===== config.mk =====
export PLATFORM = ihp-sg13g2
export DESIGN_NAME = reg_cmd_deframer
export DESIGN_NICKNAME = d
export VERILOG_FILES = /design/src/rtl/spi_cmd_pkg.sv /design/src/rtl/cmd_tx_shifter.sv /design/src/rtl/reg_cmd_deframer.sv
export SDC_FILE = /design/constraint.sdc
export NUM_CORES = 1
export LEC_CHECK = 0
export ABC_CLOCK_PERIOD_IN_PS = 1300
export BUFFER_PORTS_ARGS = -buffer_cell sg13g2_buf_2
export CAP_MARGIN = 10
export CORE_ASPECT_RATIO = 0.7
export CORE_MARGIN = 17
export CORE_UTILIZATION = 49
export CTS_CLUSTER_SIZE = 4
export DETAILED_ROUTE_END_ITERATION = 8
export PLACE_DENSITY = 0.75
export SETUP_SLACK_MARGIN = 0.4
export SKIP_CTS_REPAIR_TIMING = 1
export SLEW_MARGIN = 10
export SYNTH_ARGS = -nofsm -noshare
export SYNTH_HDL_FRONTEND = slang
export SYNTH_HIERARCHICAL = 1
export SYNTH_SLANG_ARGS = --single-unit

===== constraint.sdc =====
create_clock -name clk -period 1.3 [get_ports clk]
set_input_delay 0.325 -clock clk [delete_from_list [all_inputs] [get_ports clk]]
set_output_delay 0.325 -clock clk [all_outputs]
set_load 0.01 [all_outputs]

===== src/rtl/spi_cmd_pkg.sv =====
// spi_cmd_pkg: deframer states, header bit layout and default payload size.
package spi_cmd_pkg;
   typedef enum logic [2:0] {S_IDLE, S_DATA, S_ISSUE, S_READ, S_TX, S_DRAIN} state_e;
   localparam int RW_BIT = 7;
   localparam int ADDR_MSB = 6;
   localparam int ADDR_LSB = 0;
   localparam int DATA_BYTES_DEF = 8;
endpackage


===== src/rtl/cmd_tx_shifter.sv =====
// cmd_tx_shifter: parallel-load read-data serializer, MSB byte first, valid/ready per byte.
module cmd_tx_shifter import spi_cmd_pkg::*; #(
   parameter int N = DATA_BYTES_DEF
) (
   input  logic           clk,
   input  logic           rst_n,
   input  logic           clr,
   input  logic           load,
   input  logic [N*8-1:0] din,
   input  logic           tx_ready,
   output logic           tx_valid,
   output logic [7:0]     tx_byte,
   output logic           done
);
   localparam int CW = $clog2(N + 1);
   logic [N*8-1:0] sh_q, sh_d;
   logic [CW-1:0] cnt_q, cnt_d;
   logic valid_q, valid_d;
   logic xfer;
   assign xfer = valid_q && tx_ready;
   assign done = xfer && cnt_q == '0 && !clr;
   assign tx_valid = valid_q;
   assign tx_byte = sh_q[N*8-1 -: 8];
   // cnt_q counts bytes still to follow the one currently presented
   always_comb begin
      sh_d = sh_q;
      cnt_d = cnt_q;
      valid_d = valid_q;
      if (clr) begin
         sh_d = '0;
         cnt_d = '0;
         valid_d = 1'b0;
      end else if (load) begin
         sh_d = din;
         cnt_d = CW'(N - 1);
         valid_d = 1'b1;
      end else if (xfer) begin
         sh_d = sh_q << 8;
         cnt_d = cnt_q - 1'b1;
         valid_d = cnt_q != '0;
      end
   end
   always_ff @(posedge clk or negedge rst_n) begin
      if (!rst_n) begin
         sh_q <= '0;
         cnt_q <= '0;
         valid_q <= 1'b0;
      end else begin
         sh_q <= sh_d;
         cnt_q <= cnt_d;
         valid_q <= valid_d;
      end
   end
endmodule


===== src/rtl/reg_cmd_deframer.sv =====
// reg_cmd_deframer: turns chip-select framed header/payload bytes into register
// read/write commands and streams read data back, counting aborted frames.
module reg_cmd_deframer import spi_cmd_pkg::*; #(
   parameter int DATA_BYTES = DATA_BYTES_DEF,
   parameter int ABORT_CNT_W = 8
) (
   input  logic                    clk,
   input  logic                    rst_n,
   input  logic                    frame_start,
   input  logic                    frame_end,
   input  logic                    rx_valid,
   input  logic [7:0]              rx_byte,
   output logic                    rx_ready,
   output logic                    tx_valid,
   output logic [7:0]              tx_byte,
   input  logic                    tx_ready,
   output logic                    cmd_valid,
   output logic                    cmd_rw,
   output logic [6:0]              cmd_addr,
   output logic [DATA_BYTES*8-1:0] cmd_wdata,
   input  logic [DATA_BYTES*8-1:0] cmd_rdata,
   output logic [ABORT_CNT_W-1:0]  abort_count
);
   localparam int W = DATA_BYTES * 8;
   localparam int CW = $clog2(DATA_BYTES + 1);
   state_e state_q, state_d;
   logic [CW-1:0] cnt_q, cnt_d;
   logic [6:0] addr_q, addr_d;
   logic [W-1:0] wdata_q, wdata_d;
   logic [ABORT_CNT_W-1:0] abort_q, abort_d;
   logic cmd_valid_q, cmd_valid_d, cmd_rw_q, cmd_rw_d;
   logic rx_acc, frame_evt, in_frame, abort, tx_done;
   assign rx_ready = state_q inside {S_IDLE, S_DATA, S_DRAIN};
   assign rx_acc = rx_valid && rx_ready;
   assign frame_evt = frame_start || frame_end;
   assign in_frame = state_q inside {S_DATA, S_READ, S_TX};
   assign cmd_valid = cmd_valid_q;
   assign cmd_rw = cmd_rw_q;
   assign cmd_addr = addr_q;
   assign cmd_wdata = wdata_q;
   assign abort_count = abort_q;
   cmd_tx_shifter #(.N(DATA_BYTES)) u_tx (
      .clk(clk), .rst_n(rst_n), .clr(frame_evt),
      .load(state_q == S_READ && !frame_evt), .din(cmd_rdata),
      .tx_ready(tx_ready), .tx_valid(tx_valid), .tx_byte(tx_byte), .done(tx_done)
   );
   // Any frame boundary wins over the byte handshake; a write already in ISSUE
   // has its command on the bus this cycle, so it completes rather than aborts.
   always_comb begin
      state_d = state_q;
      cnt_d = cnt_q;
      addr_d = addr_q;
      wdata_d = wdata_q;
      abort = 1'b0;
      if (frame_evt) begin
         state_d = S_IDLE;
         abort = in_frame;
      end else begin
         case (state_q)
            S_IDLE: if (rx_acc) begin
               addr_d = rx_byte[ADDR_MSB:ADDR_LSB];
               cnt_d = '0;
               state_d = rx_byte[RW_BIT] ? S_READ : S_DATA;
            end
            S_DATA: if (rx_acc) begin
               wdata_d = W'({wdata_q, rx_byte});
               cnt_d = cnt_q + 1'b1;
               state_d = (cnt_q == CW'(DATA_BYTES - 1)) ? S_ISSUE : S_DATA;
            end
            S_ISSUE: state_d = S_DRAIN;
            S_READ:  state_d = S_TX;
            S_TX:    state_d = tx_done ? S_DRAIN : S_TX;
            default: state_d = state_q;
         endcase
      end
      abort_d = (abort && abort_q != '1) ? abort_q + 1'b1 : abort_q;
      cmd_valid_d = state_d inside {S_ISSUE, S_READ};
      cmd_rw_d = state_d == S_READ;
   end
   always_ff @(posedge clk or negedge rst_n) begin
      if (!rst_n) begin
         state_q <= S_IDLE;
         cnt_q <= '0;
         addr_q <= '0;
         wdata_q <= '0;
         abort_q <= '0;
         cmd_valid_q <= 1'b0;
         cmd_rw_q <= 1'b0;
      end else begin
         state_q <= state_d;
         cnt_q <= cnt_d;
         addr_q <= addr_d;
         wdata_q <= wdata_d;
         abort_q <= abort_d;
         cmd_valid_q <= cmd_valid_d;
         cmd_rw_q <= cmd_rw_d;
      end
   end
endmodule


==> results of run 1 <==
-- layout make-up --
type,count,area [um^2]
flip-flops and latches,157,7820
repair buffers,407,5150
inverters,13,96.2
multi-input cells,409,4740
clock inverters,3,16.3
fillers,975,6460
clock buffers,49,1500
-- metrics by stage --
stage | utilization | std cells | hold slack, ns | instance area, um^2
after detailed placement | 0.596 | 876 | 0.309 | 15400
final | 0.749 | 1038 | 0.164 | 19300
after CTS | 0.655 | 928 | 0.132 | 16900
after floorplan | - | 639 | 0.290 | 13400
after global placement | 0.596 | 876 | 0.303 | 15400
after global routing | 0.749 | 1038 | 0.136 | 19300
-- how the worst max path moves through the flow --
| stage | end | cells past startpoint | start |
|---|---|---|---|
| 2_1_floorplan | cmd_wdata[0] | 5 | frame_start |
| 3_3_place_gp | state_q[0] | 9 | frame_end |
| 3_5_place_dp | u_tx/sh_q[13] | 9 | frame_end |
| 4_1_cts | tx_valid | 2 | u_tx/tx_valid |
| 5_1_grt | abort_count[6] | 6 | state_q[0] |
| 6_report | abort_count[6] | 6 | state_q[0] |
-- cells in the final DEF, fill, tap and decap left out, drive strengths merged --
cell    count
a21o        1
a21oi     120
a22oi       8
and2        4
and3       57
and4        2
buf       456
dfrbpq    157
inv        16
mux2       78
nand2      17
nand3      15
nand3b      1
nand4       2
nor2       12
nor2b       9
nor3        5
nor4        3
o21ai      68
or2         2
or4         2
xnor2       2
xor2        1
-- power by group through the flow --
| stage | Sequential, mW | Clock, mW | Combinational [mW] |
|---|---|---|---|
| global placement | 7.11 | 0 | 0.749 |
| global route | 7.15 | 5.57 | 1.21 |
| finish | 7.13 | 5.31 | 1.13 |
| CTS | 7.08 | 5.31 | 0.775 |
| detailed placement | 7.13 | 0 | 0.771 |
| floorplan | 7.13 | 0 | 0.284 |
-- critical path: cells and delay by family (launching register included) --
family	cells	cell delay (ns)
AND/OR/NAND/NOR	2	0.30
buffers and inverters	2	0.24
flip-flops	1	0.20
multiplexers	1	0.16
XOR/XNOR	1	0.15
-- state kept, by name, summed over array words and instances (netlist names) --
signal,flops
abort_count,8
cmd_addr,7
cmd_rw,1
cmd_valid,1
cmd_wdata,64
cnt_q,4
state_q,3
u_tx/cnt_q,4
u_tx/sh_q,64
u_tx/tx_valid,1
-- layer usage --
metal / routed length (um) / part of all wire
Metal2: 18200 / 0.57
Metal3: 12700 / 0.40
Metal4: 1050 / 0.033
Metal5: 0 / 0
-- cells by family after synthesis --
kind of cell / count (synthesis) / share of synthesized area
compound gates: 197 / 0.138
flops: 157 / 0.587
simple gates: 131 / 0.108
mux: 78 / 0.108
buf+inv: 73 / 0.0570
xor+xnor: 3 / 0.00332
==> impl_metrics.env, run 1 <==
export IMPL_drc_errors=0
export IMPL_irDropWorstVdd_uv=16800
export IMPL_num_antenna_cells=0
export IMPL_grt_start_max_net_pins=17
export IMPL_hold_start="cmd_rdata[25]"
export IMPL_place_congestion=0.531
export IMPL_finalWirelength_um=31900
export IMPL_crit_fanout=5
export IMPL_ant_nets=0
export IMPL_violations="fanout limit"
export IMPL_drtPass1Iterations=4
export IMPL_syn_to_final_growth_pct=47.3
export IMPL_cts_tree="done"
export IMPL_crit_path_end_kind="register"
export IMPL_track_usage=0.0916
export IMPL_fmax_mhz=850
export IMPL_p_leak_nw=620
export IMPL_clk_latency_ns=0.36
export IMPL_crit_chain="buf_1 -> xnor2_1 -> nor4_2 -> buf_2 -> nand4_1 -> mux2_1"
export IMPL_nNetsFinal=1115
export IMPL_syn_inst=639
export IMPL_grtUsagemetal4=0.000900
export IMPL_worstHoldPathCells=3
export IMPL_period_share=0.905
export IMPL_clock_sinks=157
export IMPL_dp_hpwl_um=21600
export IMPL_p_comb_frac=0.083
export IMPL_finalHoldViolCount=0
export IMPL_vias=6534
export IMPL_cts_root_buf="buf_8"
export IMPL_io_pins=169
export IMPL_rows=35
export IMPL_synth_area_leaders="dfrbpq_1 59%, mux2_1 11%, a21oi_1 8.3%"
export IMPL_worst_hold_path_endpoint="u_tx/sh_q[25]"
export IMPL_ys_top_cells_by_count="157 x dfrbpq_1, 120 x a21oi_1, 78 x mux2_1"
export IMPL_reg2regPathDepth=6
export IMPL_slowest_delay_ns=0.20
export IMPL_first_global_vias=6227
export IMPL_globalRouteOverflowTotal=0
export IMPL_rr_endpoint="abort_count[6]"
export IMPL_tap_cells=0
export IMPL_p_clk_frac=0.391
export IMPL_synth_seq_cells=157
export IMPL_finalPower_mw=13.6
export IMPL_die_area_mm2=0.0392
export IMPL_r2r_slack_ns=0.12
export IMPL_fp_dieH_um=171
export IMPL_top_usage_layer="Metal2"
export IMPL_criticalPathCategory="reg2reg"
export IMPL_yosys_area_top_type="dfrbpq_1"
export IMPL_drive_gt1_frac=0.371
export IMPL_synth_nets=717
export IMPL_holdCritPathClass="in2reg"
export IMPL_netlist_area_mm2=0.0131
export IMPL_dp_slack_ns=-0.00203
export IMPL_port_buffers=168
export IMPL_synth_most_common_cell="dfrbpq_1"
export IMPL_start_util=0.509
export IMPL_worst_pin_slew_ns=0.243
export IMPL_fin_crit_ns=1.18
export IMPL_seqPwrFrac=0.525
export IMPL_timing_rr_start="state_q[0]"
export IMPL_die_w_um=230
export IMPL_setup_slack_ns=0.124
export IMPL_grtUsagemetal2=0.232
export IMPL_drv_slew=0
export IMPL_cts_buffers=49
export IMPL_crit_arrival_ns=1.42
export IMPL_start_kind="register"
export IMPL_synth_ff_type="dfrbpq_1"
export IMPL_cap_violations=0
export IMPL_viasPerCell=6.29
export IMPL_status="finished, violations left"
export IMPL_tns_ns=0
export IMPL_synth_top_area_frac=0.587
export IMPL_relSlewSlack=0.903
export IMPL_rsz0062_at_grt="yes"
export IMPL_antenna_found_initial=0
export IMPL_cp_required_ns=1.54
export IMPL_use_metal3=0.143
export IMPL_synth_sequential_area_ratio=0.587
export IMPL_avgSynthCellArea_um2=20.5
export IMPL_switchingPower_mw=2.31
export IMPL_crit_slowest_cell="dfrbpq_2"
export IMPL_drv_fanout=1
export IMPL_wl_per_cell_um=30.8
export IMPL_fp_coreArea_mm2=0.0258
export IMPL_p_int_mw=11.3
export IMPL_clockBufferDepth=3
export IMPL_grt_pass1_wl_um=42500
export IMPL_ys_types=33
export IMPL_power_density_mw_per_mm2=702
export IMPL_htree_levels=5
export IMPL_first_iter_violations=295
export IMPL_skew_ns=0.00831
export IMPL_setup_viol=0
export IMPL_clk_pin_slew_ns=0.03
export IMPL_sw_frac_of_total=0.170
export IMPL_ys_warnings_count=4
No activity file was read; power rests on OpenSTA's default activity.
==> run 2: changes to the inputs <==
--- a/config.mk
+++ b/config.mk
@@ -14,7 +14,6 @@
 export CTS_CLUSTER_SIZE = 4
 export DETAILED_ROUTE_END_ITERATION = 8
 export PLACE_DENSITY = 0.75
-export SETUP_SLACK_MARGIN = 0.4
 export SKIP_CTS_REPAIR_TIMING = 1
 export SLEW_MARGIN = 10
 export SYNTH_ARGS = -nofsm -noshare
==> run 2 against run 1 <==
  * The flow still finishes with violations (fanout limit)
  * Register-to-register slack about the same
  * Die area unchanged
  * Worst hold slack worse by 0.0062 ns
  * Flip-flop and latch count did not move
  * Cell count down 10%
  * Non-clock buffer count down 106
  * Critical path type is now reg2out
==> impl_metrics.env, run 2 (synthesis gave the netlist of run 1 again) <==
export IMPL_status="finished, violations left"
export IMPL_violations="fanout limit"
export IMPL_crit_fanout=5
export IMPL_first_global_vias=6141
export IMPL_htree_levels=5
export IMPL_tap_cells=0
export IMPL_ant_nets=0
export IMPL_cap_violations=0
export IMPL_start_kind="register"
export IMPL_cp_common_cell="buf_2"
export IMPL_crit_slowest_cell="dfrbpq_2"
export IMPL_setup_viol=0
export IMPL_cp_required_ns=0.98
export IMPL_rows=35
export IMPL_drc_errors=0
export IMPL_fmax_mhz=812
export IMPL_num_antenna_cells=0
export IMPL_r2r_slack_ns=0.12
export IMPL_grtUsagemetal4=0.00135
export IMPL_crit_chain="inv_1 -> buf_2 -> a21oi_2 -> buf_2"
export IMPL_top_usage_layer="Metal2"
export IMPL_track_usage=0.0948
export IMPL_power_density_mw_per_mm2=774
export IMPL_irDropWorstVdd_uv=18900
export IMPL_fp_dieH_um=171
export IMPL_globalRouteOverflowTotal=0
export IMPL_tns_ns=0
export IMPL_clockBufferDepth=3
export IMPL_p_int_mw=11.0
export IMPL_skew_ns=0.00997
export IMPL_sw_frac_of_total=0.167
export IMPL_switchingPower_mw=2.19
export IMPL_setup_slack_ns=0.0692
export IMPL_cts_root_buf="buf_8"
export IMPL_finalPower_mw=13.2
export IMPL_crit_family="buffers and inverters"
export IMPL_finalHoldViolCount=0
export IMPL_dp_slack_ns=-0.203
export IMPL_start_util=0.509
export IMPL_clk_latency_ns=0.37
export IMPL_layout_commonest_cell="buf_2"
export IMPL_cts_tree="done"
export IMPL_drv_slew=0
export IMPL_syn_to_final_growth_pct=29.6
export IMPL_metal3RoutedLength_um=11700
export IMPL_rsz0062_at_grt="no"
export IMPL_drtPass1Iterations=5
export IMPL_vias=5950
export IMPL_io_pins=169
export IMPL_drv_fanout=1
export IMPL_antenna_found_initial=0
export IMPL_fin_crit_ns=1.23
export IMPL_area_sequential_mm2=0.00769
export IMPL_dp_hpwl_um=21900
export IMPL_holdWs_ns=0.157
export IMPL_final_cell_mix="189 x buf_2, 155 x dfrbpq_1, 119 x a21oi_1, 78 x mux2_1, 74 x buf_1"
export IMPL_grtUsagemetal2=0.248
export IMPL_crit_path_end_kind="output pin"
export IMPL_criticalPathCategory="reg2out"
export IMPL_nFillCells=1181
export IMPL_clk_pin_slew_ns=0.03
export IMPL_port_buffers=168
export IMPL_clock_sinks=157
export IMPL_p_clk_frac=0.402
export IMPL_crit_arrival_ns=0.91
export IMPL_worst_pin_slew_ns=0.290
export IMPL_relSlewSlack=0.885
export IMPL_finalWirelength_um=28400
export IMPL_p_comb_frac=0.060
export IMPL_multiInputGateArea_mm2=0.00468
export IMPL_seqPwrFrac=0.538
export IMPL_place_congestion=0.508
export IMPL_fp_coreArea_mm2=0.0258
export IMPL_die_area_mm2=0.0392
export IMPL_use_metal3=0.142
export IMPL_grt_start_max_net_pins=17
export IMPL_die_w_um=230
export IMPL_critPathBufInv=3
export IMPL_viasPerCell=6.38
export IMPL_nNetsFinal=1009
export IMPL_grt_pass1_wl_um=43700
export IMPL_cts_buffers=49
export IMPL_period_share=0.947
export IMPL_metal2_length_um=16000
export IMPL_wl_per_cell_um=30.5
export IMPL_drive_gt1_frac=0.310
export IMPL_wl_metal4_um=626
export IMPL_first_iter_violations=333
export IMPL_p_leak_nw=692
export IMPL_slowest_delay_ns=0.20
export IMPL_holdCritPathClass="in2reg"
[run 2: cell count changes in the layout (fill, tap and decap cells not counted), sizes merged]
cell,previous run,this run
buf,456,350
[run 2: through the flow]
step                      utilization  cell area [um^2]  instances
after floorplan                     -             13100        639
after CTS                       0.659             17000        932
after detailed placement        0.600             15500        880
after global routing            0.659             17000        932
final                           0.659             17000        932
after global placement          0.599             15500        878
[run 2: final cells by class]
| cell class | count | area share |
|---|---|---|
| clock inverters | 3 | 0.000961 |
| flip-flops and latches | 157 | 0.453 |
| repair buffers | 301 | 0.178 |
| multi-input cells | 409 | 0.275 |
| inverters | 13 | 0.00470 |
| clock buffers | 49 | 0.0885 |
[run 2: worst paths after layout]
path | startpoint | endpoint | depth (start not counted)
min reg2reg | cmd_wdata[58] | cmd_wdata[58] | 1
max | state_q[0] | rx_ready | 4
min | cmd_rdata[41] | u_tx/sh_q[41] | 3
min in group asynchronous | rst_n | u_tx/sh_q[36] | 2
max reg2reg | state_q[2] | abort_count[3] | 5
max in group asynchronous | rst_n | cmd_wdata[34] | 4
[run 2: power groups by stage]
stage | Sequential [mW] | Combinational (mW) | Clock, mW
floorplan | 7.13 | 0.277 | 0
global placement | 7.11 | 0.763 | 0
detailed placement | 7.13 | 0.787 | 0
CTS | 7.08 | 0.791 | 5.32
global route | 7.11 | 0.852 | 5.56
finish | 7.08 | 0.784 | 5.29
[run 2: layer usage]
| metal | vias up | share of wire |
|---|---|---|
| Metal5 | - | 0 |
| Metal4 | 0 | 0.022 |
| Metal3 | 130 | 0.41 |
| Metal2 | 2818 | 0.56 |
| Metal1 | 3002 | - |
[run 2: worst register-to-register path, stage delays in order, from the launching register on]
cell      delay, ns
dfrbpq_1       0.28
xnor2_1        0.15
nor4_2         0.26
buf_1          0.17
and4_1         0.17
nor2_1         0.04
==> run 3: changes to the inputs <==
--- a/config.mk
+++ b/config.mk
@@ -5,15 +5,15 @@
 export SDC_FILE = /design/constraint.sdc
 export NUM_CORES = 1
 export LEC_CHECK = 0
-export ABC_CLOCK_PERIOD_IN_PS = 1300
+export ABC_CLOCK_PERIOD_IN_PS = 1350
 export BUFFER_PORTS_ARGS = -buffer_cell sg13g2_buf_2
 export CAP_MARGIN = 10
 export CORE_ASPECT_RATIO = 0.7
 export CORE_MARGIN = 17
-export CORE_UTILIZATION = 49
+export CORE_UTILIZATION = 55
 export CTS_CLUSTER_SIZE = 4
 export DETAILED_ROUTE_END_ITERATION = 8
-export PLACE_DENSITY = 0.75
+export PLACE_DENSITY = 0.8
 export SKIP_CTS_REPAIR_TIMING = 1
 export SLEW_MARGIN = 10
 export SYNTH_ARGS = -nofsm -noshare
==> constraint.sdc (replaced) <==
create_clock -name clk -period 1.35 [get_ports clk]
set_input_delay 0.3375 -clock clk [delete_from_list [all_inputs] [get_ports clk]]
set_output_delay 0.3375 -clock clk [all_outputs]
set_load 0.01 [all_outputs]
==> run 3 against run 2 <==
  * The flow still finishes with violations (fanout limit)
  * Clock power is 4.2% lower
  * First-iteration DRC count fell by 18%
  * Worst setup slack improved by 0.030 ns
  * Flip-flop and latch count stayed put
  * Critical endpoint unchanged
  * Clock skew shrank 0.0033 ns
  * Critical path depth fell by 1
  * Largest cell class unchanged
==> impl_metrics.env, run 3 (synthesis gave the netlist of run 1 again) <==
export IMPL_fin_crit_ns=1.25
export IMPL_reg2regPathDepth=8
export IMPL_period_share=0.926
export IMPL_drv_slew=0
export IMPL_clock_sinks=157
export IMPL_crit_arrival_ns=0.91
export IMPL_area_sequential_mm2=0.00769
export IMPL_finalHoldViolCount=0
export IMPL_worst_pin_slew_ns=0.294
export IMPL_tap_cells=0
export IMPL_finalInstanceArea_mm2=0.0168
export IMPL_cts_root_buf="buf_8"
export IMPL_holdWs_ns=0.169
export IMPL_start_util=0.572
export IMPL_power_density_mw_per_mm2=752
export IMPL_grt_start_max_net_pins=17
export IMPL_finalPower_mw=12.6
export IMPL_rr_endpoint="u_tx/sh_q[30]"
export IMPL_postPlaceCellArea_mm2=0.0152
export IMPL_nFillCells=974
export IMPL_first_global_vias=6226
export IMPL_sw_frac_of_total=0.164
export IMPL_cp_required_ns=1.01
export IMPL_timing_rr_start="state_q[0]"
export IMPL_fp_coreArea_mm2=0.0229
export IMPL_htree_levels=5
export IMPL_setup_slack_ns=0.0993
export IMPL_syn_to_final_growth_pct=27.8
export IMPL_rsz0062_at_grt="no"
export IMPL_vias=5820
export IMPL_num_antenna_cells=0
export IMPL_drtPass1Iterations=4
export IMPL_start_kind="register"
export IMPL_clockBufferDepth=3
export IMPL_p_int_mw=10.5
export IMPL_status="finished, violations left"
export IMPL_dp_slack_ns=-0.0274
export IMPL_cap_violations=0
export IMPL_irDropWorstVdd_uv=15400
export IMPL_rows=33
export IMPL_antenna_found_initial=0
export IMPL_globalRouteOverflowTotal=0
export IMPL_drc_errors=0
export IMPL_criticalPathCategory="reg2out"
export IMPL_track_usage=0.101
export IMPL_p_comb_frac=0.057
export IMPL_violations="fanout limit"
export IMPL_die_w_um=219
export IMPL_tns_ns=0
export IMPL_cts_tree="done"
export IMPL_holdCritPathClass="in2reg"
export IMPL_grt_pass1_wl_um=42600
export IMPL_drv_fanout=1
export IMPL_fp_dieH_um=163
export IMPL_crit_path_end_kind="output pin"
export IMPL_crit_path_end="rx_ready"
export IMPL_final_cell_mix="183 x buf_2, 157 x dfrbpq_1, 120 x a21oi_1, 85 x buf_1, 78 x mux2_1"
export IMPL_relSlewSlack=0.883
export IMPL_setup_viol=0
export IMPL_multiInputGateArea_mm2=0.00467
export IMPL_seqPwrFrac=0.541
export IMPL_nNetsFinal=1006
export IMPL_crit_fanout=6
export IMPL_p_leak_nw=525
export IMPL_dp_hpwl_um=21100
export IMPL_clk_latency_ns=0.36
export IMPL_crit_start="state_q[0]"
export IMPL_cts_buffers=49
export IMPL_ant_nets=0
export IMPL_die_area_mm2=0.0357
export IMPL_drive_gt1_frac=0.292
export IMPL_layout_commonest_cell="buf_2"
export IMPL_first_iter_violations=274
export IMPL_switchingPower_mw=2.07
export IMPL_clk_pin_slew_ns=0.03
export IMPL_finalWirelength_um=27400
export IMPL_wl_per_cell_um=29.4
export IMPL_port_buffers=168
export IMPL_io_pins=169
export IMPL_skew_ns=0.00669
export IMPL_place_congestion=0.537
export IMPL_fmax_mhz=800
export IMPL_viasPerCell=6.26
export IMPL_p_clk_frac=0.402
export IMPL_r2r_slack_ns=0.12
[run 3: power groups by stage]
stage	clock network, mW	logic [mW]	registers (mW)
2_1_floorplan	0	0.267	6.86
3_3_place_gp	0	0.703	6.84
3_5_place_dp	0	0.722	6.86
4_1_cts	5.09	0.728	6.81
5_1_grt	5.30	0.789	6.84
6_report	5.07	0.721	6.81
[run 3: how the worst min path moves through the flow]
| stage | to | from | cells after the start |
|---|---|---|---|
| after floorplan | cnt_q[1] | cnt_q[1] | 2 |
| after global routing | u_tx/sh_q[29] | cmd_rdata[29] | 3 |
| after detailed placement | cmd_wdata[60] | cmd_wdata[60] | 1 |
| after global placement | cnt_q[1] | cnt_q[1] | 2 |
| final | u_tx/sh_q[57] | cmd_rdata[57] | 3 |
| after CTS | u_tx/sh_q[29] | cmd_rdata[29] | 3 |
[run 3: layout make-up]
class / instances / share of cell area
inverters: 13 / 0.00476
clock buffers: 49 / 0.0897
clock inverters: 3 / 0.000974
multi-input cells: 409 / 0.279
flip-flops and latches: 157 / 0.459
repair buffers: 298 / 0.167
[run 3: metrics by stage]
stage          instances  utilization
5_1_grt              929        0.731
4_1_cts              929        0.731
6_report             929        0.731
2_1_floorplan        639            -
3_3_place_gp         877        0.665
3_5_place_dp         877        0.665
[run 3: worst max-delay path: stages, from the launching register on]
cell and delay (ns):
dfrbpq_1 0.21, inv_1 0.13, a21oi_1 0.11, buf_2 0.10
[run 3: layer usage]
layer | part of all wire | routed length, um | track usage | vias to the layer above
Metal5 | 0.000073 | 2 | 0 | -
Metal4 | 0.017 | 475 | 0.00240 | 2
Metal3 | 0.44 | 12000 | 0.159 | 104
Metal2 | 0.55 | 14900 | 0.256 | 2719
Metal1 | - | - | - | 2995
